[src/rtl/io_pkg.sv]
// Shared definitions for the memory-mapped I/O port unit.
//   - Address offsets (addr[7:0]) of every register the CPU can reach.
//   - Display FSM state encoding.
//   - 7-segment constants and the BCD-to-segment lookup.
// Segment codes are active-low {g,f,e,d,c,b,a}.
package io_pkg;

  localparam logic [7:0] ADDR_OUT0 = 8'h80;
  localparam logic [7:0] ADDR_OUT1 = 8'h84;
  localparam logic [7:0] ADDR_DISP = 8'h88;
  localparam logic [7:0] ADDR_STAT = 8'h8C;
  localparam logic [7:0] ADDR_IN0  = 8'hC0;
  localparam logic [7:0] ADDR_IN1  = 8'hC4;

  localparam logic [6:0] SEG_BLANK = 7'b1111111;
  localparam logic [6:0] SEG_DASH  = 7'b0111111;
  localparam logic [6:0] SEG_ZERO  = 7'b1000000;

  typedef enum logic [1:0] {
    ST_IDLE   = 2'd0,
    ST_SHIFT  = 2'd1,
    ST_COMMIT = 2'd2
  } disp_state_e;

  function automatic logic [6:0] bcd_to_seg(input logic [3:0] digit);
    logic [6:0] seg;
    case (digit)
      4'd0:    seg = 7'b1000000;
      4'd1:    seg = 7'b1111001;
      4'd2:    seg = 7'b0100100;
      4'd3:    seg = 7'b0110000;
      4'd4:    seg = 7'b0011001;
      4'd5:    seg = 7'b0010010;
      4'd6:    seg = 7'b0000010;
      4'd7:    seg = 7'b1111000;
      4'd8:    seg = 7'b0000000;
      4'd9:    seg = 7'b0010000;
      default: seg = SEG_BLANK;
    endcase
    return seg;
  endfunction

endpackage

[src/rtl/bin2bcd_seq.sv]
// Sequential binary-to-BCD converter (shift-add-3, one bit per clock).
// Ports:
//   clock, resetn : system clock, asynchronous active-low reset
//   start         : load `value` on this edge and begin converting
//   value         : binary input, DISP_W bits
//   busy          : iterations in progress
//   done          : high during the cycle whose closing edge performs the
//                   last iteration; bcd is final right after that edge
//   bcd           : six BCD digits, digit 0 in bcd[3:0]
module bin2bcd_seq
  import io_pkg::*;
#(
  parameter int DISP_W = 20
) (
  input  logic              clock,
  input  logic              resetn,
  input  logic              start,
  input  logic [DISP_W-1:0] value,
  output logic              busy,
  output logic              done,
  output logic [23:0]       bcd
);

  // Every 3 binary bits need at most one decimal digit; keep at least the
  // six digits that are exported.
  localparam int NDIG_RAW = (DISP_W + 2) / 3;
  localparam int NDIG     = (NDIG_RAW < 6) ? 6 : NDIG_RAW;
  localparam int BCD_W    = 4 * NDIG;
  localparam int CNT_W    = (DISP_W > 1) ? $clog2(DISP_W) : 1;
  localparam logic [CNT_W-1:0] CNT_LAST = CNT_W'(DISP_W - 1);

  logic [DISP_W-1:0] bin_q, bin_d;
  logic [BCD_W-1:0]  bcd_q, bcd_d, adj;
  logic [CNT_W-1:0]  cnt_q, cnt_d;
  logic              busy_q, busy_d;

  // Add 3 to every digit that is 5 or more before the next left shift.
  genvar gi;
  generate
    for (gi = 0; gi < NDIG; gi++) begin : g_adj
      assign adj[4*gi +: 4] = (bcd_q[4*gi +: 4] >= 4'd5) ? (bcd_q[4*gi +: 4] + 4'd3)
                                                         : bcd_q[4*gi +: 4];
    end
  endgenerate

  always_comb begin
    bin_d  = bin_q;
    bcd_d  = bcd_q;
    cnt_d  = cnt_q;
    busy_d = busy_q;
    if (start) begin
      bin_d  = value;
      bcd_d  = '0;
      cnt_d  = '0;
      busy_d = 1'b1;
    end else if (busy_q) begin
      bcd_d = {adj[BCD_W-2:0], bin_q[DISP_W-1]};
      bin_d = bin_q << 1;
      if (cnt_q == CNT_LAST) begin
        busy_d = 1'b0;
      end else begin
        cnt_d = cnt_q + 1'b1;
      end
    end
  end

  always_ff @(posedge clock or negedge resetn) begin
    if (!resetn) begin
      bin_q  <= '0;
      bcd_q  <= '0;
      cnt_q  <= '0;
      busy_q <= 1'b0;
    end else begin
      bin_q  <= bin_d;
      bcd_q  <= bcd_d;
      cnt_q  <= cnt_d;
      busy_q <= busy_d;
    end
  end

  assign busy = busy_q;
  assign done = busy_q && (cnt_q == CNT_LAST);
  assign bcd  = bcd_q[23:0];

  // The top digit's carry-out cannot occur for in-range values.
  logic unused_adj_msb;
  assign unused_adj_msb = adj[BCD_W-1];

endmodule

[src/rtl/io_port_unit.sv]
// Memory-mapped I/O responder between the CPU data bus and board I/O.
// Ports:
//   clock, resetn       : system clock, asynchronous active-low reset
//   addr, we, wdata     : CPU store/load interface (addr[7:2] decoded)
//   rdata               : combinational load data
//   in_port0/1          : raw asynchronous switch banks (synced + debounced)
//   out_port0/1         : output registers
//   hex0..hex5          : active-low 7-segment digits, hex0 least significant
//   disp_busy           : display conversion in progress
module io_port_unit
  import io_pkg::*;
#(
  parameter int PORT_W          = 10,
  parameter int DEBOUNCE_CYCLES = 4,
  parameter int DISP_W          = 20
) (
  input  logic              clock,
  input  logic              resetn,
  input  logic [31:0]       addr,
  input  logic              we,
  input  logic [31:0]       wdata,
  output logic [31:0]       rdata,
  input  logic [PORT_W-1:0] in_port0,
  input  logic [PORT_W-1:0] in_port1,
  output logic [PORT_W-1:0] out_port0,
  output logic [PORT_W-1:0] out_port1,
  output logic [6:0]        hex0,
  output logic [6:0]        hex1,
  output logic [6:0]        hex2,
  output logic [6:0]        hex3,
  output logic [6:0]        hex4,
  output logic [6:0]        hex5,
  output logic              disp_busy
);

  localparam int DB_CW = $clog2(DEBOUNCE_CYCLES);
  localparam logic [DB_CW-1:0] DB_LAST = DB_CW'(DEBOUNCE_CYCLES - 1);
  localparam logic [63:0] DISP_MAX = 64'd999999;

  // ---------------- input synchronizer + debouncer, one per bank ----------------
  logic [1:0][PORT_W-1:0] in_raw, in_deb;
  assign in_raw = {in_port1, in_port0};

  genvar gi;
  generate
    for (gi = 0; gi < 2; gi++) begin : g_deb
      logic [PORT_W-1:0] sync1_q, sync2_q;
      logic [PORT_W-1:0] cand_q, cand_d, deb_q, deb_d;
      logic [DB_CW-1:0]  cnt_q, cnt_d;

      // Any difference restarts the stability count, so a glitch shorter
      // than the full count is simply forgotten.
      always_comb begin
        cand_d = cand_q;
        cnt_d  = cnt_q;
        deb_d  = deb_q;
        if (sync2_q != cand_q) begin
          cand_d = sync2_q;
          cnt_d  = '0;
        end else if (cnt_q == DB_LAST) begin
          deb_d = cand_q;
        end else begin
          cnt_d = cnt_q + 1'b1;
        end
      end

      always_ff @(posedge clock or negedge resetn) begin
        if (!resetn) begin
          sync1_q <= '0;
          sync2_q <= '0;
          cand_q  <= '0;
          cnt_q   <= '0;
          deb_q   <= '0;
        end else begin
          sync1_q <= in_raw[gi];
          sync2_q <= sync1_q;
          cand_q  <= cand_d;
          cnt_q   <= cnt_d;
          deb_q   <= deb_d;
        end
      end

      assign in_deb[gi] = deb_q;
    end
  endgenerate

  // ---------------- CPU-visible registers ----------------
  logic [PORT_W-1:0] out0_q, out0_d, out1_q, out1_d;
  logic [DISP_W-1:0] disp_q, disp_d;
  logic              wr_out0, wr_out1, wr_disp;

  assign wr_out0 = we && (addr[7:2] == ADDR_OUT0[7:2]);
  assign wr_out1 = we && (addr[7:2] == ADDR_OUT1[7:2]);
  assign wr_disp = we && (addr[7:2] == ADDR_DISP[7:2]);

  always_comb begin
    out0_d = wr_out0 ? wdata[PORT_W-1:0] : out0_q;
    out1_d = wr_out1 ? wdata[PORT_W-1:0] : out1_q;
    disp_d = wr_disp ? wdata[DISP_W-1:0] : disp_q;
  end

  always_comb begin
    rdata = '0;
    case (addr[7:2])
      ADDR_OUT0[7:2]: rdata = 32'(out0_q);
      ADDR_OUT1[7:2]: rdata = 32'(out1_q);
      ADDR_DISP[7:2]: rdata = 32'(disp_q);
      ADDR_STAT[7:2]: rdata = {31'b0, disp_busy};
      ADDR_IN0[7:2]:  rdata = 32'(in_deb[0]);
      ADDR_IN1[7:2]:  rdata = 32'(in_deb[1]);
      default:        rdata = '0;
    endcase
  end

  // ---------------- display FSM ----------------
  disp_state_e       state_q, state_d;
  logic              pending_q, pending_d;
  logic              sat_q, sat_d;
  logic [5:0][6:0]   hex_q, hex_d, hex_new;
  logic              conv_start, conv_busy, conv_done;
  logic [23:0]       conv_bcd;

  bin2bcd_seq #(.DISP_W(DISP_W)) u_bin2bcd (
    .clock  (clock),
    .resetn (resetn),
    .start  (conv_start),
    .value  (disp_q),
    .busy   (conv_busy),
    .done   (conv_done),
    .bcd    (conv_bcd)
  );

  // Segment image of the finished conversion, with leading zeros blanked
  // from the top down; digit 0 is always shown.
  always_comb begin
    logic       seen;
    logic [3:0] digit;
    seen    = 1'b0;
    digit   = '0;
    hex_new = '0;
    for (int i = 5; i >= 0; i--) begin
      digit = conv_bcd[4*i +: 4];
      if ((digit != 4'd0) || (i == 0)) seen = 1'b1;
      hex_new[i] = seen ? bcd_to_seg(digit) : SEG_BLANK;
    end
    if (sat_q) hex_new = {6{SEG_DASH}};
  end

  always_comb begin
    state_d    = state_q;
    pending_d  = pending_q;
    sat_d      = sat_q;
    hex_d      = hex_q;
    conv_start = 1'b0;
    case (state_q)
      ST_IDLE: begin
        if (pending_q) begin
          conv_start = 1'b1;
          pending_d  = 1'b0;
          sat_d      = 64'(disp_q) > DISP_MAX;
          state_d    = ST_SHIFT;
        end
      end
      ST_SHIFT: begin
        if (conv_done) state_d = ST_COMMIT;
      end
      ST_COMMIT: begin
        // The finished (possibly stale) result is always published first;
        // a newer value then restarts the converter straight away.
        hex_d = hex_new;
        if (pending_q) begin
          conv_start = 1'b1;
          pending_d  = 1'b0;
          sat_d      = 64'(disp_q) > DISP_MAX;
          state_d    = ST_SHIFT;
        end else begin
          state_d = ST_IDLE;
        end
      end
      default: state_d = ST_IDLE;
    endcase
    // A write landing on the same edge as a restart must not be lost.
    if (wr_disp) pending_d = 1'b1;
  end

  always_ff @(posedge clock or negedge resetn) begin
    if (!resetn) begin
      out0_q    <= '0;
      out1_q    <= '0;
      disp_q    <= '0;
      state_q   <= ST_IDLE;
      pending_q <= 1'b0;
      sat_q     <= 1'b0;
      hex_q     <= {{5{SEG_BLANK}}, SEG_ZERO};
    end else begin
      out0_q    <= out0_d;
      out1_q    <= out1_d;
      disp_q    <= disp_d;
      state_q   <= state_d;
      pending_q <= pending_d;
      sat_q     <= sat_d;
      hex_q     <= hex_d;
    end
  end

  assign out_port0 = out0_q;
  assign out_port1 = out1_q;
  assign disp_busy = (state_q != ST_IDLE);
  assign hex0 = hex_q[0];
  assign hex1 = hex_q[1];
  assign hex2 = hex_q[2];
  assign hex3 = hex_q[3];
  assign hex4 = hex_q[4];
  assign hex5 = hex_q[5];

  // Address bits outside the word decode, upper store data and the
  // converter's own busy flag are intentionally not consumed.
  logic unused_bits;
  assign unused_bits = ^{addr[31:8], addr[1:0], wdata, conv_busy};

endmodule
[config.mk]
export PLATFORM = ihp-sg13g2
export DESIGN_NAME = io_port_unit
export DESIGN_NICKNAME = d
export VERILOG_FILES = /design/src/rtl/io_pkg.sv /design/src/rtl/bin2bcd_seq.sv /design/src/rtl/io_port_unit.sv
export SDC_FILE = /design/constraint.sdc
export NUM_CORES = 1
export LEC_CHECK = 0
export ABC_AREA = 1
export BUFFER_PORTS_ARGS = -buffer_cell sg13g2_buf_2
export CORE_ASPECT_RATIO = 1.2
export CORE_MARGIN = 30
export CORE_UTILIZATION = 50
export CTS_CLUSTER_DIAMETER = 100
export DETAILED_ROUTE_END_ITERATION = 16
export HOLD_SLACK_MARGIN = 0.12
export PLACE_DENSITY = 0.79
export SETUP_SLACK_MARGIN = 0.2
export SLEW_MARGIN = 20
export SYNTH_ARGS = -nofsm -noshare
export SYNTH_HDL_FRONTEND = slang
export SYNTH_SLANG_ARGS = --single-unit
[constraint.sdc]
create_clock -name clock -period 1.6 [get_ports clock]
set_input_delay 0.08 -clock clock [delete_from_list [all_inputs] [get_ports clock]]
set_output_delay 0.08 -clock clock [all_outputs]
set_load 0.01 [all_outputs]
# After elaboration in Yosys (flattened, before gate mapping)
# Memories as Yosys holds them, arrays and structs flattened.
# Cells that the tools add are included.
[classes]
n_addsub = 10
multipliers = 0
div = 0
magnitude_cmp = 8
n_eq_ne = 18
shift = 0
mux = 41
bitwise_logic = 2
n_reduce_logical = 19
[op_table]
columns = ["op", "count"]
rows = [
  ["one-hot mux 20 bit (6 select lines)", 1],
  ["two-way mux 28 bit", 2],
  ["two-way mux 42 bit", 1],
  ["two-way mux 20 bit", 2],
  ["equality test 6 bit, second input constant", 6],
  ["two-way mux 7 bit", 5],
  ["greater-or-equal comparator 4 x 3 -> 1 bit, second input constant", 7],
  ["adder 4 x 2 -> 4 bit, second input constant", 6],
  ["two-way mux 4 bit", 6],
  ["greater-than comparator 20 bit, second input constant", 1],
  ["inequality test 10 bit", 2],
  ["nonzero test 4 bit", 5],
  ["two-way mux 5 bit", 3],
  ["two-way mux 1 bit", 13],
  ["two-way mux 2 bit", 6],
  ["inequality test 2 bit, second input constant", 5],
  ["AND reduction 2 bit", 5],
  ["equality test 2 bit, second input constant", 3],
  ["one-hot mux 2 bit (3 select lines)", 1],
  ["nonzero test 2 bit", 3],
  ["adder 5 x 1 -> 5 bit, second input constant", 1],
  ["equality test 5 bit, second input constant", 1],
  ["adder 2 x 1 -> 2 bit, second input constant", 2],
  ["logical AND 1 bit", 4],
  ["other kinds (6)", 7],
]
[totals]
reg_bits = 224
latch_bits = 0
ramBits = 0
mem_bits_ro = 672
inputBits = 87
word_cells = 130
n_memories = 6
[mem_list]
columns = ["memory", "words", "width", "read_ports", "rd_clocked_by_memory_dff", "write_ports", "line", "source"]
rows = [
  ["(name not given)", 16, 7, 1, 0, 0, "io_pkg.sv:27", "case (digit)"],
  ["(name not given)", 16, 7, 1, 0, 0, "io_pkg.sv:27", ""],
  ["(name not given)", 16, 7, 1, 0, 0, "io_pkg.sv:27", ""],
  ["(name not given)", 16, 7, 1, 0, 0, "io_pkg.sv:27", ""],
  ["(name not given)", 16, 7, 1, 0, 0, "io_pkg.sv:27", ""],
  ["(name not given)", 16, 7, 1, 0, 0, "io_pkg.sv:27", ""],
]

# Logic depth before layout (Yosys ltp)
# Gate-level depths: netlist of the first run.
[logic_depth]
ltp_word = 8
mapped_depth = 9
mapped_depth_nobuf = 8

# By module
# From an unflattened synthesis of the first run, not the netlist that was laid out.
[unflattened]
hier_cells = 1089
area_unflattened_um2 = 18084.2
[by_module_without_submodules]
columns = ["module", "instances", "cells_per_inst", "area_each_um2", "seq_area_each_um2"]
rows = [
  ["io_port_unit", 1, 778, 13381.9, 8328.1],
  ["bin2bcd_seq", 1, 311, 4702.2, 2449.4],
]

# Least setup slack after synthesis of the first run
# OpenSTA, ideal clock, no wires.
[synth_timing]
path_type = "reg-to-reg"
startpoint = "register u_bin2bcd.bcd_q[19]"
endpoint = "register hex_q, in the netlist hex1[2]"
setup_ps = 123
arrival_time_ps = 779
path_slack_ps = 698
path_stages_with_launch = 8
path_buffers = 1
synth_period_minus_slack_ps = 902
cell_sequence = "dfrbpq_1 -> buf_8 -> nor2_2 -> nand2_2 -> nor2_2 -> nand4_1 -> nand2_2 -> o21ai_1"
[synth_via]
elab_chain_cells = 7
[synth_rtl]
columns = ["item", "line", "source"]
rows = [
  ["from (decl)", "bin2bcd_seq.sv:33", "logic [BCD_W-1:0] bcd_q, bcd_d, adj;"],
  ["from (signal assigned)", "bin2bcd_seq.sv:70", "bcd_q <= '0;"],
  ["from (signal assigned)", "bin2bcd_seq.sv:75", "bcd_q <= bcd_d;"],
  ["nonzero test 4 bit", "io_port_unit.sv:143", "if ((digit != 4'd0) || (i == 0)) seen = 1'b1;"],
  ["two-way mux 1 bit (4 in a row)", "io_port_unit.sv:143", ""],
  ["two-way mux 7 bit", "io_port_unit.sv:144", "hex_new[i] = seen ? bcd_to_seg(digit) : SEG_BLANK;"],
  ["two-way mux 42 bit", "io_port_unit.sv:146", "if (sat_q) hex_new = {6{SEG_DASH}};"],
  ["to (signal assigned)", "io_port_unit.sv:194", "hex_q <= {{5{SEG_BLANK}}, SEG_ZERO};"],
  ["to (decl)", "io_port_unit.sv:119", "logic [5:0][6:0] hex_q, hex_d, hex_new;"],
]
# No other way between the ends.
# A chain may end at the register's enable or synchronous reset.

# Worst setup path after layout of the first run
[layout_timing]
startpoint = "register g_deb[0].cand_q[2]"
endpoint = "register g_deb[0].deb_q[8]"
[layout_via]
elab_chain_cells = 3
[layout_rtl]
columns = ["item", "line", "source"]
rows = [
  ["from (decl)", "io_port_unit.sv:48", "logic [PORT_W-1:0] cand_q, cand_d, deb_q, deb_d;"],
  ["from (signal assigned)", "io_port_unit.sv:77", "cand_q <= cand_d;"],
  ["inequality test 10 bit", "io_port_unit.sv:57", "if (sync2_q != cand_q) begin"],
  ["inverter 1 bit (no line)", "n/a", ""],
  ["AND reduction 2 bit (no line)", "n/a", ""],
  ["to (signal assigned)", "io_port_unit.sv:73", "deb_q <= '0;"],
  ["to (signal assigned)", "io_port_unit.sv:79", "deb_q <= deb_d;"],
  ["to (decl)", "io_port_unit.sv:48", ""],
]
# No other way between the ends.

==> flow_summary.html, run 1 <==
<table>
<tr><th>Metric</th><th>Value</th></tr>
<tr><th colspan="2">Worst setup path</th></tr>
<tr><td>Data arrival at the endpoint of the critical path</td><td>approximately 1400 ps</td></tr>
<tr><td>Crit. End Element</td><td>register</td></tr>
<tr><td>Critical-path maximum fanout</td><td>7</td></tr>
<tr><td>Start-to-end type of the worst setup path</td><td>register to register</td></tr>
<tr><td>Type of element launching the critical path</td><td>register</td></tr>
<tr><td>Required arrival time at the worst endpoint</td><td>1780 ps</td></tr>
<tr><th colspan="2">Pwr</th></tr>
<tr><td>Leakage Power</td><td>between 1000 and 1500 nW</td></tr>
<tr><td>Worst VDD drop</td><td>between 10 and 15 mV</td></tr>
<tr><td>Total power after layout</td><td>around 0.016 W</td></tr>
<tr><td>Power density of the placed cells</td><td>764.5 mW/mm2</td></tr>
<tr><th colspan="2">STA</th></tr>
<tr><td>Final count of pins violating max slew</td><td>0</td></tr>
<tr><td>Max-Slew Margin vs Limit</td><td>88.13%</td></tr>
<tr><td>Number of hold violations in the final report</td><td>0</td></tr>
<tr><td>Slew at the pin with the worst max-slew slack</td><td>between 200 and 300 ps</td></tr>
<tr><td>Final WS setup</td><td>roughly 340 ps</td></tr>
<tr><td>Setup skew after layout</td><td>5.824 ps</td></tr>
<tr><td>Pins over their fanout limit</td><td>0</td></tr>
<tr><td>Setup repair after global routing missed its margin</td><td>false</td></tr>
<tr><td>Final clock period utilization by the worst path</td><td>approximately four fifths</td></tr>
<tr><td>Achievable frequency</td><td>roughly 790 MHz</td></tr>
<tr><td>Setup total negative slack</td><td>0 ps</td></tr>
<tr><td>Setup violations, final</td><td>0</td></tr>
<tr><td>Post-layout min period</td><td>about 1300 ps</td></tr>
<tr><th colspan="2">Route</th></tr>
<tr><td>Wire length the detailed router placed on Metal2</td><td>around 19 mm</td></tr>
<tr><td>Count of vias placed by the detailed router</td><td>slightly below 8000</td></tr>
<tr><td>Post-DR vias/cell</td><td>just over 6</td></tr>
<tr><td>Total wire length after detailed routing</td><td>roughly 36 mm</td></tr>
<tr><td>Detail Route Antenna Nets</td><td>0</td></tr>
<tr><td>Total length of routed Metal3 wires</td><td>15.31 mm</td></tr>
<tr><td>Count of unresolved DRC violations after routing</td><td>0</td></tr>
<tr><td>Initial detailed-routing violation count</td><td>460</td></tr>
<tr><td>Per-cell routed wire length</td><td>~28 um</td></tr>
<tr><td>First-pass iteration count of the detailed router</td><td>4</td></tr>
<tr><td>Detail Route Metal4 WL</td><td>1.301 mm</td></tr>
<tr><th colspan="2">Status</th></tr>
<tr><td>Result of the run</td><td>complete, no violations</td></tr>
<tr><th colspan="2">Finish</th></tr>
<tr><td>ANT cells</td><td>0</td></tr>
<tr><td>Area growth from synthesis to final layout</td><td>18.87%</td></tr>
<tr><td>Fill cell instance count of the final layout</td><td>1712</td></tr>
<tr><td>Area used by sequential logic in the layout</td><td>around 0.011 mm2</td></tr>
<tr><td>Top library cells by usage in the layout, fill and taps aside</td><td>220 x sg13g2_dfrbpq_1, 214 x sg13g2_nand2_1, 134 x sg13g2_buf_2</td></tr>
<tr><td>Fin nets</td><td>~1400</td></tr>
<tr><td>Fraction of layout instances using a drive strength above 1</td><td>between 10% and 20%</td></tr>
<tr><td>Most common library cell in the layout ignoring fill and taps</td><td>sg13g2_dfrbpq_1</td></tr>
<tr><td>Fraction of the core area covered by cells at the end of the flow</td><td>a little over 60%</td></tr>
<tr><td>Multi-input gate area in the final layout</td><td>about 0.0056 mm2</td></tr>
<tr><th colspan="2">Global routing</th></tr>
<tr><td>Vias in the first global route</td><td>~7700</td></tr>
<tr><td>Total global routing track utilization</td><td>7.445%</td></tr>
<tr><td>Largest net degree at the start of global routing</td><td>9</td></tr>
<tr><td>First-pass GRT wire length</td><td>roughly 55 mm</td></tr>
<tr><td>Antenna violations before repair</td><td>0</td></tr>
<tr><td>GRT overflow</td><td>0</td></tr>
<tr><th colspan="2">Clock tree</th></tr>
<tr><td>Root buffer selected by CTS</td><td>sg13g2_buf_8</td></tr>
<tr><td>Hold-fix buffers at CTS</td><td>43</td></tr>
<tr><td>Post-CTS sizing</td><td>0</td></tr>
<tr><td>Number of sinks on the clock net</td><td>220</td></tr>
<tr><td>Clock-pin transition on the worst setup and hold timing paths</td><td>~30 ps</td></tr>
<tr><td>Clock latency reported for the late side of the worst-skew pair</td><td>about 300 ps</td></tr>
<tr><td>Depth of the CTS H-tree</td><td>2</td></tr>
<tr><td>CTS tree</td><td>done</td></tr>
<tr><td>TritonCTS Buffers</td><td>33</td></tr>
<tr><td>Setup repair bufs after CTS</td><td>0</td></tr>
<tr><td>Maximum count of clock buffers along a single path</td><td>3</td></tr>
<tr><th colspan="2">Logic synthesis</th></tr>
<tr><td>Cell area after synthesis</td><td>about 0.018 mm2</td></tr>
<tr><td>Synth Flop Type</td><td>sg13g2_dfrbpq_1</td></tr>
<tr><td>Sequential share of the synthesized area</td><td>between 60% and 70%</td></tr>
<tr><td>Share of Yosys cell area claimed by the top area cell type</td><td>between 60% and 70%</td></tr>
<tr><td>Cell taking the most area after synthesis</td><td>sg13g2_dfrbpq_1</td></tr>
<tr><td>Cell types with the largest area share after synthesis</td><td>sg13g2_dfrbpq_1 60%, sg13g2_nand2_1 8.7%, sg13g2_o21ai_1 6.0%</td></tr>
<tr><td>Per-instance average area after synthesis</td><td>16.88 um2</td></tr>
<tr><td>Number of distinct library cell variants in the gate-level netlist after synthesis</td><td>32</td></tr>
<tr><td>Count of synthesis-stage warnings from yosys</td><td>1</td></tr>
<tr><td>Seq cells post-synth</td><td>220</td></tr>
<tr><td>Syn Inst Count</td><td>roughly 1100</td></tr>
<tr><th colspan="2">Die</th></tr>
<tr><td>Overall die width</td><td>around 230 um</td></tr>
<tr><td>Initial Util</td><td>50.82%</td></tr>
<tr><td>Area enclosed by the die boundary</td><td>0.06200 mm2</td></tr>
<tr><td>Placeable core area</td><td>between 0.03 and 0.04 mm2</td></tr>
<tr><td>Placement row count</td><td>54</td></tr>
<tr><td>Number of tapcells</td><td>0</td></tr>
<tr><td>Die Height</td><td>approximately 270 um</td></tr>
<tr><td>I/O pins</td><td>182</td></tr>
<tr><th colspan="2">Place</th></tr>
<tr><td>Global placer's final weighted congestion</td><td>approximately 0.56</td></tr>
<tr><td>Quantity of I/O buffers inserted on ports</td><td>about 130</td></tr>
<tr><td>Post-DP HPWL</td><td>between 20 and 30 mm</td></tr>
<tr><td>Worst setup slack before clock tree synthesis</td><td>~400 ps</td></tr>
<tr><th colspan="2">Hold path</th></tr>
<tr><td>HP Class</td><td>input pin to register</td></tr>
<tr><th colspan="2">Job</th></tr>
<tr><td>Max-Cap Viols</td><td>0</td></tr>
</table>
==> kinds of logic (layout without fill, tap and decap cells) <==
group	after synthesis	in the layout	synth area share, %
xor gates and xnor gates	23	23	1.873
other	1	12	0.04072
buffers and inverters	207	424	7.950
AOI/OAI and AO/OA	184	184	9.786
and+or+nand+nor	412	412	18.97
DFF	220	220	60.47
muxes	9	9	0.9162
==> cell usage after synthesis, types with 2 or more instances <==
cell	number
sg13g2_buf_1	54
sg13g2_a22oi_1	34
sg13g2_inv_1	117
sg13g2_dfrbpq_1	220
sg13g2_a21oi_1	29
sg13g2_and2_1	3
sg13g2_nor2b_1	14
sg13g2_xnor2_1	18
sg13g2_nand3_1	65
sg13g2_nand2_2	6
sg13g2_nor3_2	2
sg13g2_nand4_1	27
sg13g2_nor3_1	14
sg13g2_xor2_1	5
sg13g2_inv_2	5
sg13g2_mux2_1	9
sg13g2_nand2_1	214
sg13g2_o21ai_1	118
sg13g2_nor2_1	45
sg13g2_nand2b_1	5
sg13g2_buf_4	10
sg13g2_nand3b_1	3
sg13g2_buf_2	19
sg13g2_nor2_2	12
==> path summary, 6_finish.rpt <==
check / startpoint / end / slack, ps / cells past startpoint
setup / recovery: g_deb[0].cand_q[2]$_DFFE_PN0P_ / g_deb[0].deb_q[8]$_DFFE_PN0P_ / 340 / 7
hold / removal: addr[3] / disp_q[9]$_DFFE_PN0P_ / 180 / 5
setup reg to reg: g_deb[0].cand_q[2]$_DFFE_PN0P_ / g_deb[0].deb_q[8]$_DFFE_PN0P_ / 340 / 7
hold reg to reg: g_deb[1].sync1_q[9]$_DFF_PN0_ / g_deb[1].sync2_q[9]$_DFF_PN0_ / 190 / 0
max in group asynchronous: resetn / u_bin2bcd.bcd_q[19]$_DFFE_PN0P_ / 570 / 5
min in group asynchronous: resetn / g_deb[0].sync1_q[9]$_DFF_PN0_ / 460 / 2
==> per-stage QoR <==
step | cell area (um2) | instances | hold slack [ps]
after floorplan | 17900 | 1067 | 112.2
after global placement | 19090 | 1207 | 171.8
after detailed placement | 19090 | 1207 | 171.1
after CTS | 21190 | 1284 | 166.8
after global routing | 21190 | 1284 | 162.8
final | 21190 | 1284 | 175.6
==> worst max-delay path, cell delays in order (launching register included) <==
cell	delay (ps)
sg13g2_dfrbpq_1	210
sg13g2_xnor2_1	130
sg13g2_nand3_1	110
sg13g2_nor2_1	200
sg13g2_nand3_1	200
sg13g2_buf_1	170
sg13g2_nand2_1	60
sg13g2_nand2_1	50
==> state kept, by name, indices dropped and copies added (netlist names), 5 cells and up <==
register	flops
disp_q	20
hex3	7
out_port1	10
g_deb.sync2_q	20
u_bin2bcd.bin_q	20
u_bin2bcd.cnt_q	5
hex0	7
g_deb.cand_q	20
g_deb.sync1_q	20
out_port0	10
g_deb.deb_q	20
hex5	7
hex2	7
hex1	7
u_bin2bcd.bcd_q	24
hex4	7
==> report_power, final <==
group / switching [W] / total, W / internal, W
clock network: 0.00151 / 0.00427 / 0.00276
logic: 0.00162 / 0.00269 / 0.00108
registers: 0.000468 / 0.00924 / 0.00877
total: 0.00359 / 0.0162 / 0.0126
==> per-layer routing <==
| layer | up-vias | GRT usage (%) | share of wire [%] |
|---|---|---|---|
| Metal1 | 4035 | - | - |
| Metal2 | 3642 | 19.02 | 54 |
| Metal3 | 234 | 11.28 | 43 |
| Metal4 | 0 | 0.3121 | 3.6 |
| Metal5 | - | 0 | 0 |
==> final cells by class <==
cell class              count  share of cell area [%]
flip-flops and latches    220                   50.86
tie cells                  12                  0.4110
clock buffers              33                   6.551
inverters                 123                   3.228
multi-input cells         628                   26.54
clock inverters             1                 0.05138
repair buffers            267                   12.36
Note: power is estimated with default switching activity, not from simulation.
==> inputs of run 2 (changes only) <==
--- a/config.mk
+++ b/config.mk
@@ -5,7 +5,7 @@
 export SDC_FILE = /design/constraint.sdc
 export NUM_CORES = 1
 export LEC_CHECK = 0
-export ABC_AREA = 1
+export ABC_AREA = 0
 export BUFFER_PORTS_ARGS = -buffer_cell sg13g2_buf_2
 export CORE_ASPECT_RATIO = 1.2
 export CORE_MARGIN = 30
@@ -13,7 +13,7 @@
 export CTS_CLUSTER_DIAMETER = 100
 export DETAILED_ROUTE_END_ITERATION = 16
 export HOLD_SLACK_MARGIN = 0.12
-export PLACE_DENSITY = 0.79
+export PLACE_DENSITY = 0.82
 export SETUP_SLACK_MARGIN = 0.2
 export SLEW_MARGIN = 20
 export SYNTH_ARGS = -nofsm -noshare
==> constraint.sdc (replaced) <==
create_clock -name clock -period 1.1 [get_ports clock]
set_input_delay 0.055 -clock clock [delete_from_list [all_inputs] [get_ports clock]]
set_output_delay 0.055 -clock clock [all_outputs]
set_load 0.01 [all_outputs]
==> run 2 against run 1 <==
The run now ends with negative setup slack unresolved. Clock skew rose by 3.2 ps. Highest routed layer is now Metal5. Global-route usage up 0.68 points. Sequential share of layout area is 6.5 points lower. Cell area increased by 15%. Critical path depth decreased by 1. Clock power grew 48%. First-iteration DRC count grew 33%. Synthesized area increased by 3.0%. Worst hold slack gained 16 ps. Critical path type is now register to primary output. Largest cell class unchanged. Sequential cell count did not move.
==> flow_summary.html, run 2 <==
<table>
<tr><th>Metric</th><th>Value</th></tr>
<tr><th colspan="2">Finish</th></tr>
<tr><td>Area growth from synthesis to final layout</td><td>32.78% (was 18.87%)</td></tr>
<tr><td>Design area</td><td>0.02437 mm2 (was 0.02119 mm2)</td></tr>
<tr><td>ANT cells</td><td>0 (unchanged)</td></tr>
<tr><td>Fin nets</td><td>1420 (was 1372)</td></tr>
<tr><td>Register with the most flip-flops</td><td>u_bin2bcd.bcd_q (unchanged)</td></tr>
<tr><td>Fraction of layout instances using a drive strength above 1</td><td>29.11% (was 15.58%)</td></tr>
<tr><td>Fill cell instance count of the final layout</td><td>1458 (was 1712)</td></tr>
<tr><td>Max FFs per register</td><td>24 (unchanged)</td></tr>
<tr><td>Most common library cell in the layout ignoring fill and taps</td><td>sg13g2_dfrbpq_1 (unchanged)</td></tr>
<tr><td>Top library cells by usage in the layout, fill and taps aside</td><td>195 x sg13g2_dfrbpq_1, 182 x sg13g2_buf_2, 98 x sg13g2_o21ai_1 (was 220 x sg13g2_dfrbpq_1, 214 x sg13g2_nand2_1, 134 x sg13g2_buf_2)</td></tr>
<tr><th colspan="2">Logic synthesis</th></tr>
<tr><td>Cell types with the largest area share after synthesis</td><td>sg13g2_dfrbpq_1 59%, sg13g2_mux2_1 6.4%, sg13g2_o21ai_1 4.8% (was sg13g2_dfrbpq_1 60%, sg13g2_nand2_1 8.7%, sg13g2_o21ai_1 6.0%)</td></tr>
<tr><td>Sequential share of the synthesized area</td><td>58.72% (was 60.47%)</td></tr>
<tr><td>Synth Flop Type</td><td>sg13g2_dfrbpq_1 (unchanged)</td></tr>
<tr><td>Cell area after synthesis</td><td>0.01836 mm2 (was 0.01782 mm2)</td></tr>
<tr><td>Number of distinct library cell variants in the gate-level netlist after synthesis</td><td>30 (was 32)</td></tr>
<tr><td>Share of Yosys cell area claimed by the top area cell type</td><td>58.72% (was 60.47%)</td></tr>
<tr><td>Cell taking the most area after synthesis</td><td>sg13g2_dfrbpq_1 (unchanged)</td></tr>
<tr><td>Cell with the most instances after synthesis</td><td>sg13g2_dfrbpq_1 (unchanged)</td></tr>
<tr><td>Per-instance average area after synthesis</td><td>18.19 um2 (was 16.88 um2)</td></tr>
<tr><td>Count of synthesis-stage warnings from yosys</td><td>1 (unchanged)</td></tr>
<tr><td>Seq cells post-synth</td><td>220 (unchanged)</td></tr>
<tr><td>Commonest cells in the synthesized netlist</td><td>220 x sg13g2_dfrbpq_1, 99 x sg13g2_buf_1, 98 x sg13g2_o21ai_1 (was 220 x sg13g2_dfrbpq_1, 214 x sg13g2_nand2_1, 118 x sg13g2_o21ai_1)</td></tr>
<tr><td>Syn Inst Count</td><td>1009 (was 1056)</td></tr>
<tr><th colspan="2">Global routing</th></tr>
<tr><td>Vias in the first global route</td><td>8132 (was 7699)</td></tr>
<tr><td>Total global routing track utilization</td><td>8.130% (was 7.445%)</td></tr>
<tr><td>First-pass GRT wire length</td><td>60.26 mm (was 54.50 mm)</td></tr>
<tr><td>Largest net degree at the start of global routing</td><td>9 (unchanged)</td></tr>
<tr><td>Antenna violations before repair</td><td>0 (unchanged)</td></tr>
<tr><td>GRT overflow</td><td>0 (unchanged)</td></tr>
<tr><th colspan="2">Pwr</th></tr>
<tr><td>Power density of the placed cells</td><td>1063 mW/mm2 (was 764.5 mW/mm2)</td></tr>
<tr><td>Share of total power in sequential cells</td><td>51.8% (was 57.0%)</td></tr>
<tr><td>Worst VDD drop</td><td>51.57 mV (was 10.18 mV)</td></tr>
<tr><td>Comb power frac</td><td>23.8% (was 16.6%)</td></tr>
<tr><td>Leakage Power</td><td>997.8 nW (was 1025 nW)</td></tr>
<tr><td>Clk network pwr share</td><td>24.4% (was 26.4%)</td></tr>
<tr><td>Share of total power consumed by net switching</td><td>23.35% (was 22.16%)</td></tr>
<tr><td>Int Pwr</td><td>0.01986 W (was 0.01261 W)</td></tr>
<tr><td>Sw Pwr</td><td>0.006051 W (was 0.003590 W)</td></tr>
<tr><th colspan="2">Worst setup path</th></tr>
<tr><td>Depth of the worst register-to-register path</td><td>8 (was 7)</td></tr>
<tr><td>Reg2reg end</td><td>hex2[0]$_DFFE_PN1P_ (was g_deb[0].deb_q[8]$_DFFE_PN0P_)</td></tr>
<tr><td>Type of element launching the critical path</td><td>register (unchanged)</td></tr>
<tr><td>Largest stage delay, worst path</td><td>170 ps (was 210 ps)</td></tr>
<tr><td>Required arrival time at the worst endpoint</td><td>1040 ps (was 1780 ps)</td></tr>
<tr><td>Worst-path cell chain</td><td>buf_2 -&gt; o21ai_1 -&gt; a21oi_1 -&gt; o21ai_1 -&gt; nand3_1 -&gt; buf_2 (was xnor2_1 -&gt; nand3_1 -&gt; nor2_1 -&gt; nand3_1 -&gt; buf_1 -&gt; nand2_1 -&gt; nand2_1)</td></tr>
<tr><td>Slowest stage cell, crit path</td><td>sg13g2_dfrbpq_1 (unchanged)</td></tr>
<tr><td>Start-to-end type of the worst setup path</td><td>register to primary output (was register to register)</td></tr>
<tr><td>Crit. End Element</td><td>primary output (was register)</td></tr>
<tr><td>Minimum setup slack among reg-to-reg paths</td><td>-20 ps (was 340 ps)</td></tr>
<tr><td>Data arrival at the endpoint of the critical path</td><td>1130 ps (was 1440 ps)</td></tr>
<tr><td>Worst reg2reg startpoint</td><td>u_bin2bcd.bcd_q[10]$_DFFE_PN0P_ (was g_deb[0].cand_q[2]$_DFFE_PN0P_)</td></tr>
<tr><td>Critical-path maximum fanout</td><td>2 (was 7)</td></tr>
<tr><th colspan="2">Route</th></tr>
<tr><td>Post-DR vias/cell</td><td>6.500 (was 6.161)</td></tr>
<tr><td>Total wire length after detailed routing</td><td>42.05 mm (was 35.91 mm)</td></tr>
<tr><td>Count of unresolved DRC violations after routing</td><td>0 (unchanged)</td></tr>
<tr><td>Count of vias placed by the detailed router</td><td>8665 (was 7911)</td></tr>
<tr><td>Detail Route Antenna Nets</td><td>0 (unchanged)</td></tr>
<tr><td>Per-cell routed wire length</td><td>31.55 um (was 27.97 um)</td></tr>
<tr><td>First-pass iteration count of the detailed router</td><td>5 (was 4)</td></tr>
<tr><td>Initial detailed-routing violation count</td><td>614 (was 460)</td></tr>
<tr><th colspan="2">Hold path</th></tr>
<tr><td>Number of instances on the worst hold path</td><td>0 (was 5)</td></tr>
<tr><td>HP Class</td><td>register to register (was input pin to register)</td></tr>
<tr><td>Sink of the worst hold path</td><td>g_deb[0].sync2_q[6]$_DFF_PN0_ (was disp_q[9]$_DFFE_PN0P_)</td></tr>
<tr><td>Critical hold path startpoint</td><td>g_deb[0].sync1_q[6]$_DFF_PN0_ (was addr[3])</td></tr>
<tr><th colspan="2">Die</th></tr>
<tr><td>Placement row count</td><td>55 (was 54)</td></tr>
<tr><td>Area enclosed by the die boundary</td><td>0.06340 mm2 (was 0.06200 mm2)</td></tr>
<tr><td>Overall die width</td><td>234.9 um (was 232.4 um)</td></tr>
<tr><td>I/O pins</td><td>182 (unchanged)</td></tr>
<tr><td>Number of tapcells</td><td>0 (unchanged)</td></tr>
<tr><td>Initial Util</td><td>50.67% (was 50.82%)</td></tr>
<tr><td>Die Height</td><td>269.9 um (was 266.8 um)</td></tr>
<tr><td>Placeable core area</td><td>0.03622 mm2 (was 0.03508 mm2)</td></tr>
<tr><th colspan="2">STA</th></tr>
<tr><td>Final count of pins violating max slew</td><td>0 (unchanged)</td></tr>
<tr><td>Slew at the pin with the worst max-slew slack</td><td>245.5 ps (was 297.7 ps)</td></tr>
<tr><td>Post-layout min period</td><td>around 1200 ps</td></tr>
<tr><td>Setup skew after layout</td><td>8.989 ps (was 5.824 ps)</td></tr>
<tr><td>Setup violations, final</td><td>6 (was 0)</td></tr>
<tr><td>Achievable frequency</td><td>847.3 MHz</td></tr>
<tr><td>Setup repair after global routing missed its margin</td><td>true (was false)</td></tr>
<tr><td>Setup total negative slack</td><td>-127.0 ps (was 0 ps)</td></tr>
<tr><td>Number of hold violations in the final report</td><td>0 (unchanged)</td></tr>
<tr><td>Final WS setup</td><td>-80.26 ps (was 336.2 ps)</td></tr>
<tr><td>Pins over their fanout limit</td><td>0 (unchanged)</td></tr>
<tr><td>Final clock period utilization by the worst path</td><td>107.3%</td></tr>
<tr><td>Max-Slew Margin vs Limit</td><td>90.21% (was 88.13%)</td></tr>
<tr><th colspan="2">Clock tree</th></tr>
<tr><td>Number of sinks on the clock net</td><td>220 (unchanged)</td></tr>
<tr><td>CTS tree</td><td>done (unchanged)</td></tr>
<tr><td>TritonCTS Buffers</td><td>33 (unchanged)</td></tr>
<tr><td>Maximum count of clock buffers along a single path</td><td>3 (unchanged)</td></tr>
<tr><td>Depth of the CTS H-tree</td><td>2 (unchanged)</td></tr>
<tr><td>Clock latency reported for the late side of the worst-skew pair</td><td>300 ps (about the same)</td></tr>
<tr><td>Clock-pin transition on the worst setup and hold timing paths</td><td>30 ps (about the same)</td></tr>
<tr><td>Root buffer selected by CTS</td><td>sg13g2_buf_8 (unchanged)</td></tr>
<tr><th colspan="2">Job</th></tr>
<tr><td>Max-Cap Viols</td><td>0 (unchanged)</td></tr>
<tr><th colspan="2">Status</th></tr>
<tr><td>Failing checks</td><td>negative setup slack</td></tr>
<tr><td>Result of the run</td><td>finished, violations left (was complete, no violations)</td></tr>
<tr><th colspan="2">Place</th></tr>
<tr><td>Worst setup slack before clock tree synthesis</td><td>1.053 ps (was 403.1 ps)</td></tr>
<tr><td>Global placer's final weighted congestion</td><td>0.5410 (was 0.5596)</td></tr>
<tr><td>Area post-placement</td><td>0.02021 mm2 (was 0.01909 mm2)</td></tr>
<tr><td>Quantity of I/O buffers inserted on ports</td><td>131 (unchanged)</td></tr>
<tr><td>Post-DP HPWL</td><td>27.45 mm (was 26.35 mm)</td></tr>
</table>
[run 2: per-stage QoR]
step / std cells / util (%) / hold slack (ps) / total power (W)
floorplan: 1020 / - / 87.23 / 0.01633
global placement: 1202 / 55.78 / 146.0 / 0.01776
detailed placement: 1202 / 55.78 / 146.3 / 0.01798
CTS: 1316 / 65.18 / 191.0 / 0.02512
global route: 1333 / 67.28 / 189.2 / 0.02686
finish: 1333 / 67.28 / 191.2 / 0.02592
[run 2: layout make-up]
cell class	count	area, um2	area share (%)
Sequential cell	220	10820	44.41
Multi-Input combinational cell	612	6632	27.21
Timing Repair Buffer	391	5068	20.79
Clock buffer	34	1412	5.792
Inverter	63	346.6	1.422
Tie cell	12	87.09	0.3573
Clock inverter	1	5.443	0.02233
[run 2: timing repair]
action | in CTS | in global routing
setup buffers | 37 | 17
pin swaps | 55 | 53
gates resized for setup | 162 | 113
hold buffers | 42 | 0
hold endpoints to repair | 62 | 0
setup endpoints to repair | 115 | 164
[run 2: cells by family after synthesis]
family / count (synthesis) / synth area share (%)
simple gates: 303 / 14.38
mux: 65 / 6.425
other cells: 1 / 0.03954
compound gates: 207 / 10.88
buf+inv: 176 / 6.633
flops: 220 / 58.72
xor+xnor: 37 / 2.926
[run 2: critical path, delay by kind of cell (launching register included)]
family	cells	cell delay (ps)
AO/OA/AOI/OAI	3	340
buffers and inverters	2	210
flip-flops	1	170
AND/OR/NAND/NOR	1	120
[run 2: power by group through the flow]
stage                     sequential, W  combinational, W  clock [W]
after floorplan                  0.0131           0.00322          0
after global placement           0.0133           0.00447          0
after detailed placement         0.0133           0.00463          0
after CTS                        0.0133           0.00545    0.00634
after global routing             0.0135           0.00669    0.00665
final                            0.0134           0.00617    0.00633
[run 2: routing by layer]
layer	wire length, um	track usage (%)
Metal3	15460	10.81
Metal4	2725	0.2393
Metal2	23850	22.76
Metal5	9	0
[run 2: worst max path at each step]
stage,startpoint,endpoint,slack [ps],depth (start not counted)
final,state_q[1]$_DFFE_PN0P_,rdata[0],-80,6
after global routing,state_q[1]$_DFFE_PN0P_,rdata[0],-150,6
after CTS,state_q[1]$_DFFE_PN0P_,rdata[0],-40,6
after detailed placement,g_deb[0].cand_q[0]$_DFFE_PN0P_,g_deb[0].deb_q[8]$_DFFE_PN0P_,1,5
after global placement,addr[6],out_port1[3]$_DFFE_PN0P_,20,6
after floorplan,u_bin2bcd.bcd_q[22]$_DFFE_PN0P_,hex1[5]$_DFFE_PN1P_,70,6
==> inputs of run 3 (changes only) <==
--- a/config.mk
+++ b/config.mk
@@ -12,9 +12,9 @@
 export CORE_UTILIZATION = 50
 export CTS_CLUSTER_DIAMETER = 100
 export DETAILED_ROUTE_END_ITERATION = 16
-export HOLD_SLACK_MARGIN = 0.12
 export PLACE_DENSITY = 0.82
 export SETUP_SLACK_MARGIN = 0.2
+export SKIP_LAST_GASP = 1
 export SLEW_MARGIN = 20
 export SYNTH_ARGS = -nofsm -noshare
 export SYNTH_HDL_FRONTEND = slang
==> run 3 against run 2 <==
The run still ends with negative setup slack unresolved. Non-clock buffer count stayed put. Fmax increased by 2.9%. Clock power about the same. Cell area is 1.8% lower. Sequential cell count unchanged. Combinational power fell by 5.3%. Register-to-register slack worse by 30 ps. Critical path depth is 1 lower. Critical path type is now register to register. Sequential share of layout area increased by 0.78 points. Global-route usage hardly changed. Largest cell class unchanged.
==> flow_summary.html, run 3 (same netlist as run 2, synthesis figures left out) <==
<table>
<tr><th>Metric</th><th>Value</th></tr>
<tr><th colspan="2">Worst setup path</th></tr>
<tr><td>Start-to-end type of the worst setup path</td><td>register to register (was register to primary output)</td></tr>
<tr><td>Worst-path cell chain</td><td>xor2_1 -&gt; nor4_2 -&gt; nand4_1 -&gt; buf_4 -&gt; mux2_1 (was buf_2 -&gt; o21ai_1 -&gt; a21oi_1 -&gt; o21ai_1 -&gt; nand3_1 -&gt; buf_2)</td></tr>
<tr><td>Largest stage delay, worst path</td><td>210 ps (was 170 ps)</td></tr>
<tr><td>Number of cells on the critical path</td><td>5 (was 6)</td></tr>
<tr><td>Cell family with the largest share of critical-path delay</td><td>simple AND/OR/NAND/NOR gates (was compound AO/OA/AOI/OAI gates)</td></tr>
<tr><td>Type of element launching the critical path</td><td>register (unchanged)</td></tr>
<tr><td>Critical-path maximum fanout</td><td>7 (was 2)</td></tr>
<tr><td>Critical path startpoint</td><td>g_deb[1].sync2_q[5]$_DFF_PN0_ (was state_q[1]$_DFFE_PN0P_)</td></tr>
<tr><td>Buf+Inv Stages, Crit Path</td><td>1 (was 2)</td></tr>
<tr><td>Required arrival time at the worst endpoint</td><td>1270 ps (was 1040 ps)</td></tr>
<tr><td>Crit. End Element</td><td>register (was primary output)</td></tr>
<tr><td>Data arrival at the endpoint of the critical path</td><td>1320 ps (was 1130 ps)</td></tr>
<tr><td>Worst reg2reg startpoint</td><td>g_deb[1].sync2_q[5]$_DFF_PN0_ (was u_bin2bcd.bcd_q[10]$_DFFE_PN0P_)</td></tr>
<tr><td>Slowest stage cell, crit path</td><td>sg13g2_nand4_1 (was sg13g2_dfrbpq_1)</td></tr>
<tr><td>Depth of the worst register-to-register path</td><td>5 (was 8)</td></tr>
<tr><th colspan="2">STA</th></tr>
<tr><td>Final clock period utilization by the worst path</td><td>104.3% (was 107.3%)</td></tr>
<tr><td>Number of hold violations in the final report</td><td>0 (unchanged)</td></tr>
<tr><td>Achievable frequency</td><td>871.8 MHz (was 847.3 MHz)</td></tr>
<tr><td>Worst hold slack across all endpoints</td><td>38.97 ps (was 191.2 ps)</td></tr>
<tr><td>Slew at the pin with the worst max-slew slack</td><td>242.7 ps (was 245.5 ps)</td></tr>
<tr><td>Setup repair after global routing missed its margin</td><td>true (unchanged)</td></tr>
<tr><td>Post-layout min period</td><td>1147 ps (was 1180 ps)</td></tr>
<tr><td>Final WS setup</td><td>-47.11 ps (was -80.26 ps)</td></tr>
<tr><td>Pins over their fanout limit</td><td>0 (unchanged)</td></tr>
<tr><td>Setup violations, final</td><td>20 (was 6)</td></tr>
<tr><td>Max-Slew Margin vs Limit</td><td>90.32% (was 90.21%)</td></tr>
<tr><td>Final count of pins violating max slew</td><td>0 (unchanged)</td></tr>
<tr><td>Setup skew after layout</td><td>8.237 ps (was 8.989 ps)</td></tr>
<tr><th colspan="2">Global routing</th></tr>
<tr><td>Largest net degree at the start of global routing</td><td>9 (unchanged)</td></tr>
<tr><td>First-pass GRT wire length</td><td>59.84 mm (was 60.26 mm)</td></tr>
<tr><td>GRT overflow</td><td>0 (unchanged)</td></tr>
<tr><td>Total global routing track utilization</td><td>8.085% (was 8.130%)</td></tr>
<tr><td>Antenna violations before repair</td><td>0 (unchanged)</td></tr>
<tr><td>Vias in the first global route</td><td>8054 (was 8132)</td></tr>
<tr><th colspan="2">Clock tree</th></tr>
<tr><td>CTS tree</td><td>done (unchanged)</td></tr>
<tr><td>Clock latency reported for the late side of the worst-skew pair</td><td>300 ps (about the same)</td></tr>
<tr><td>TritonCTS Buffers</td><td>33 (unchanged)</td></tr>
<tr><td>Maximum count of clock buffers along a single path</td><td>3 (unchanged)</td></tr>
<tr><td>Root buffer selected by CTS</td><td>sg13g2_buf_8 (unchanged)</td></tr>
<tr><td>Depth of the CTS H-tree</td><td>2 (unchanged)</td></tr>
<tr><td>Number of sinks on the clock net</td><td>220 (unchanged)</td></tr>
<tr><td>Clock-pin transition on the worst setup and hold timing paths</td><td>30 ps (about the same)</td></tr>
<tr><th colspan="2">Status</th></tr>
<tr><td>Failing checks</td><td>negative setup slack (unchanged)</td></tr>
<tr><td>Result of the run</td><td>finished, violations left (unchanged)</td></tr>
<tr><th colspan="2">Hold path</th></tr>
<tr><td>HP Class</td><td>input pin to asynchronous set/reset pin (was register to register)</td></tr>
<tr><th colspan="2">Die</th></tr>
<tr><td>Number of tapcells</td><td>0 (unchanged)</td></tr>
<tr><td>Placement row count</td><td>55 (unchanged)</td></tr>
<tr><td>Overall die width</td><td>234.9 um (unchanged)</td></tr>
<tr><td>Placeable core area</td><td>0.03622 mm2 (unchanged)</td></tr>
<tr><td>Die Height</td><td>269.9 um (unchanged)</td></tr>
<tr><td>Area enclosed by the die boundary</td><td>0.06340 mm2 (unchanged)</td></tr>
<tr><td>Initial Util</td><td>50.67% (unchanged)</td></tr>
<tr><td>I/O pins</td><td>182 (unchanged)</td></tr>
<tr><th colspan="2">Place</th></tr>
<tr><td>Post-placement cell count</td><td>1202 (unchanged)</td></tr>
<tr><td>Quantity of I/O buffers inserted on ports</td><td>131 (unchanged)</td></tr>
<tr><td>Post-DP HPWL</td><td>27.45 mm (unchanged)</td></tr>
<tr><td>Worst setup slack before clock tree synthesis</td><td>1.053 ps (unchanged)</td></tr>
<tr><td>Global placer's final weighted congestion</td><td>0.5410 (unchanged)</td></tr>
<tr><th colspan="2">Route</th></tr>
<tr><td>Per-cell routed wire length</td><td>31.40 um (was 31.55 um)</td></tr>
<tr><td>Post-DR vias/cell</td><td>6.477 (was 6.500)</td></tr>
<tr><td>Total wire length after detailed routing</td><td>41.86 mm (was 42.05 mm)</td></tr>
<tr><td>Total length of routed Metal3 wires</td><td>15.15 mm (was 15.46 mm)</td></tr>
<tr><td>Detail Route Metal4 WL</td><td>2.585 mm (was 2.725 mm)</td></tr>
<tr><td>Initial detailed-routing violation count</td><td>678 (was 614)</td></tr>
<tr><td>Count of unresolved DRC violations after routing</td><td>0 (unchanged)</td></tr>
<tr><td>Wire length the detailed router placed on Metal2</td><td>24.12 mm (was 23.85 mm)</td></tr>
<tr><td>Count of vias placed by the detailed router</td><td>8634 (was 8665)</td></tr>
<tr><td>First-pass iteration count of the detailed router</td><td>5 (unchanged)</td></tr>
<tr><td>Detail Route Antenna Nets</td><td>0 (unchanged)</td></tr>
<tr><th colspan="2">Pwr</th></tr>
<tr><td>Leakage Power</td><td>1010 nW (was 997.8 nW)</td></tr>
<tr><td>Worst VDD drop</td><td>52.07 mV (was 51.57 mV)</td></tr>
<tr><td>Power density of the placed cells</td><td>1067 mW/mm2 (was 1063 mW/mm2)</td></tr>
<tr><td>Total power after layout</td><td>0.02556 W (was 0.02592 W)</td></tr>
<tr><th colspan="2">Finish</th></tr>
<tr><td>Fraction of the core area covered by cells at the end of the flow</td><td>66.10% (was 67.28%)</td></tr>
<tr><td>Register with the most flip-flops</td><td>u_bin2bcd.bcd_q (unchanged)</td></tr>
<tr><td>ANT cells</td><td>0 (unchanged)</td></tr>
<tr><td>Max FFs per register</td><td>24 (unchanged)</td></tr>
<tr><td>Top library cells by usage in the layout, fill and taps aside</td><td>197 x sg13g2_dfrbpq_1, 188 x sg13g2_buf_2, 98 x sg13g2_o21ai_1 (was 195 x sg13g2_dfrbpq_1, 182 x sg13g2_buf_2, 98 x sg13g2_o21ai_1)</td></tr>
<tr><td>Area growth from synthesis to final layout</td><td>30.43% (was 32.78%)</td></tr>
<tr><td>Fin nets</td><td>1420 (unchanged)</td></tr>
<tr><td>Post-Layout Cell Count</td><td>1333 (unchanged)</td></tr>
<tr><td>Most common library cell in the layout ignoring fill and taps</td><td>sg13g2_dfrbpq_1 (unchanged)</td></tr>
<tr><td>Fraction of layout instances using a drive strength above 1</td><td>27.91% (was 29.11%)</td></tr>
<tr><th colspan="2">Job</th></tr>
<tr><td>Max-Cap Viols</td><td>0 (unchanged)</td></tr>
</table>
==> run 3: final cells by class <==
class                   instances  area (um2)
multi-input cells             612        6572
fillers                      1504       12280
clock buffers                  34        1412
tie cells                      12       87.09
inverters                      63       346.6
repair buffers                391        4701
clock inverters                 1       5.443
flip-flops and latches        220       10820
==> run 3: worst paths after layout <==
| check | endpoint | slack (ps) |
|---|---|---|
| max in group asynchronous | g_deb[0].sync2_q[6]$_DFF_PN0_ | 570 |
| worst min-delay path | out_port1[6]$_DFFE_PN0P_ | 40 |
| min in group clock | out_port0[9]$_DFFE_PN0P_ | 80 |
| worst min register to register | g_deb[0].sync2_q[7]$_DFF_PN0_ | 190 |
| worst max-delay path | g_deb[1].deb_q[7]$_DFFE_PN0P_ | -50 |
| worst max register to register | g_deb[1].deb_q[7]$_DFFE_PN0P_ | -50 |
==> run 3: repair_timing <==
action | CTS | global route
gates resized for setup | 137 | 98
hold buffers | 40 | 0
hold endpoints to repair | 60 | 0
setup buffers | 37 | 19
pin swaps | 49 | 37
endpoints found under the setup margin | 115 | 164
==> run 3: report_power, final <==
group          total, W  switching (W)  internal [W]
combinational   0.00584        0.00296       0.00288
clock           0.00633        0.00225       0.00408
sequential       0.0134       0.000707        0.0127
total            0.0256        0.00591        0.0196
==> run 3: stage by stage <==
stage / setup TNS, ps / cell area [um2]
floorplan: 0 / 18520
global placement: 0 / 20210
detailed placement: 0 / 20210
CTS: -43.31 / 23300
global route: -2096 / 23940
finish: -505.5 / 23940
==> run 3: layer usage <==
| layer | GRT usage [%] | part of all wire [%] | vias to the layer above |
|---|---|---|---|
| Metal4 | 0.1983 | 6.2 | 2 |
| Metal5 | 0 | 0.0024 | - |
| Metal3 | 10.73 | 36 | 377 |
| Metal1 | - | - | 4193 |
| Metal2 | 22.70 | 58 | 4062 |
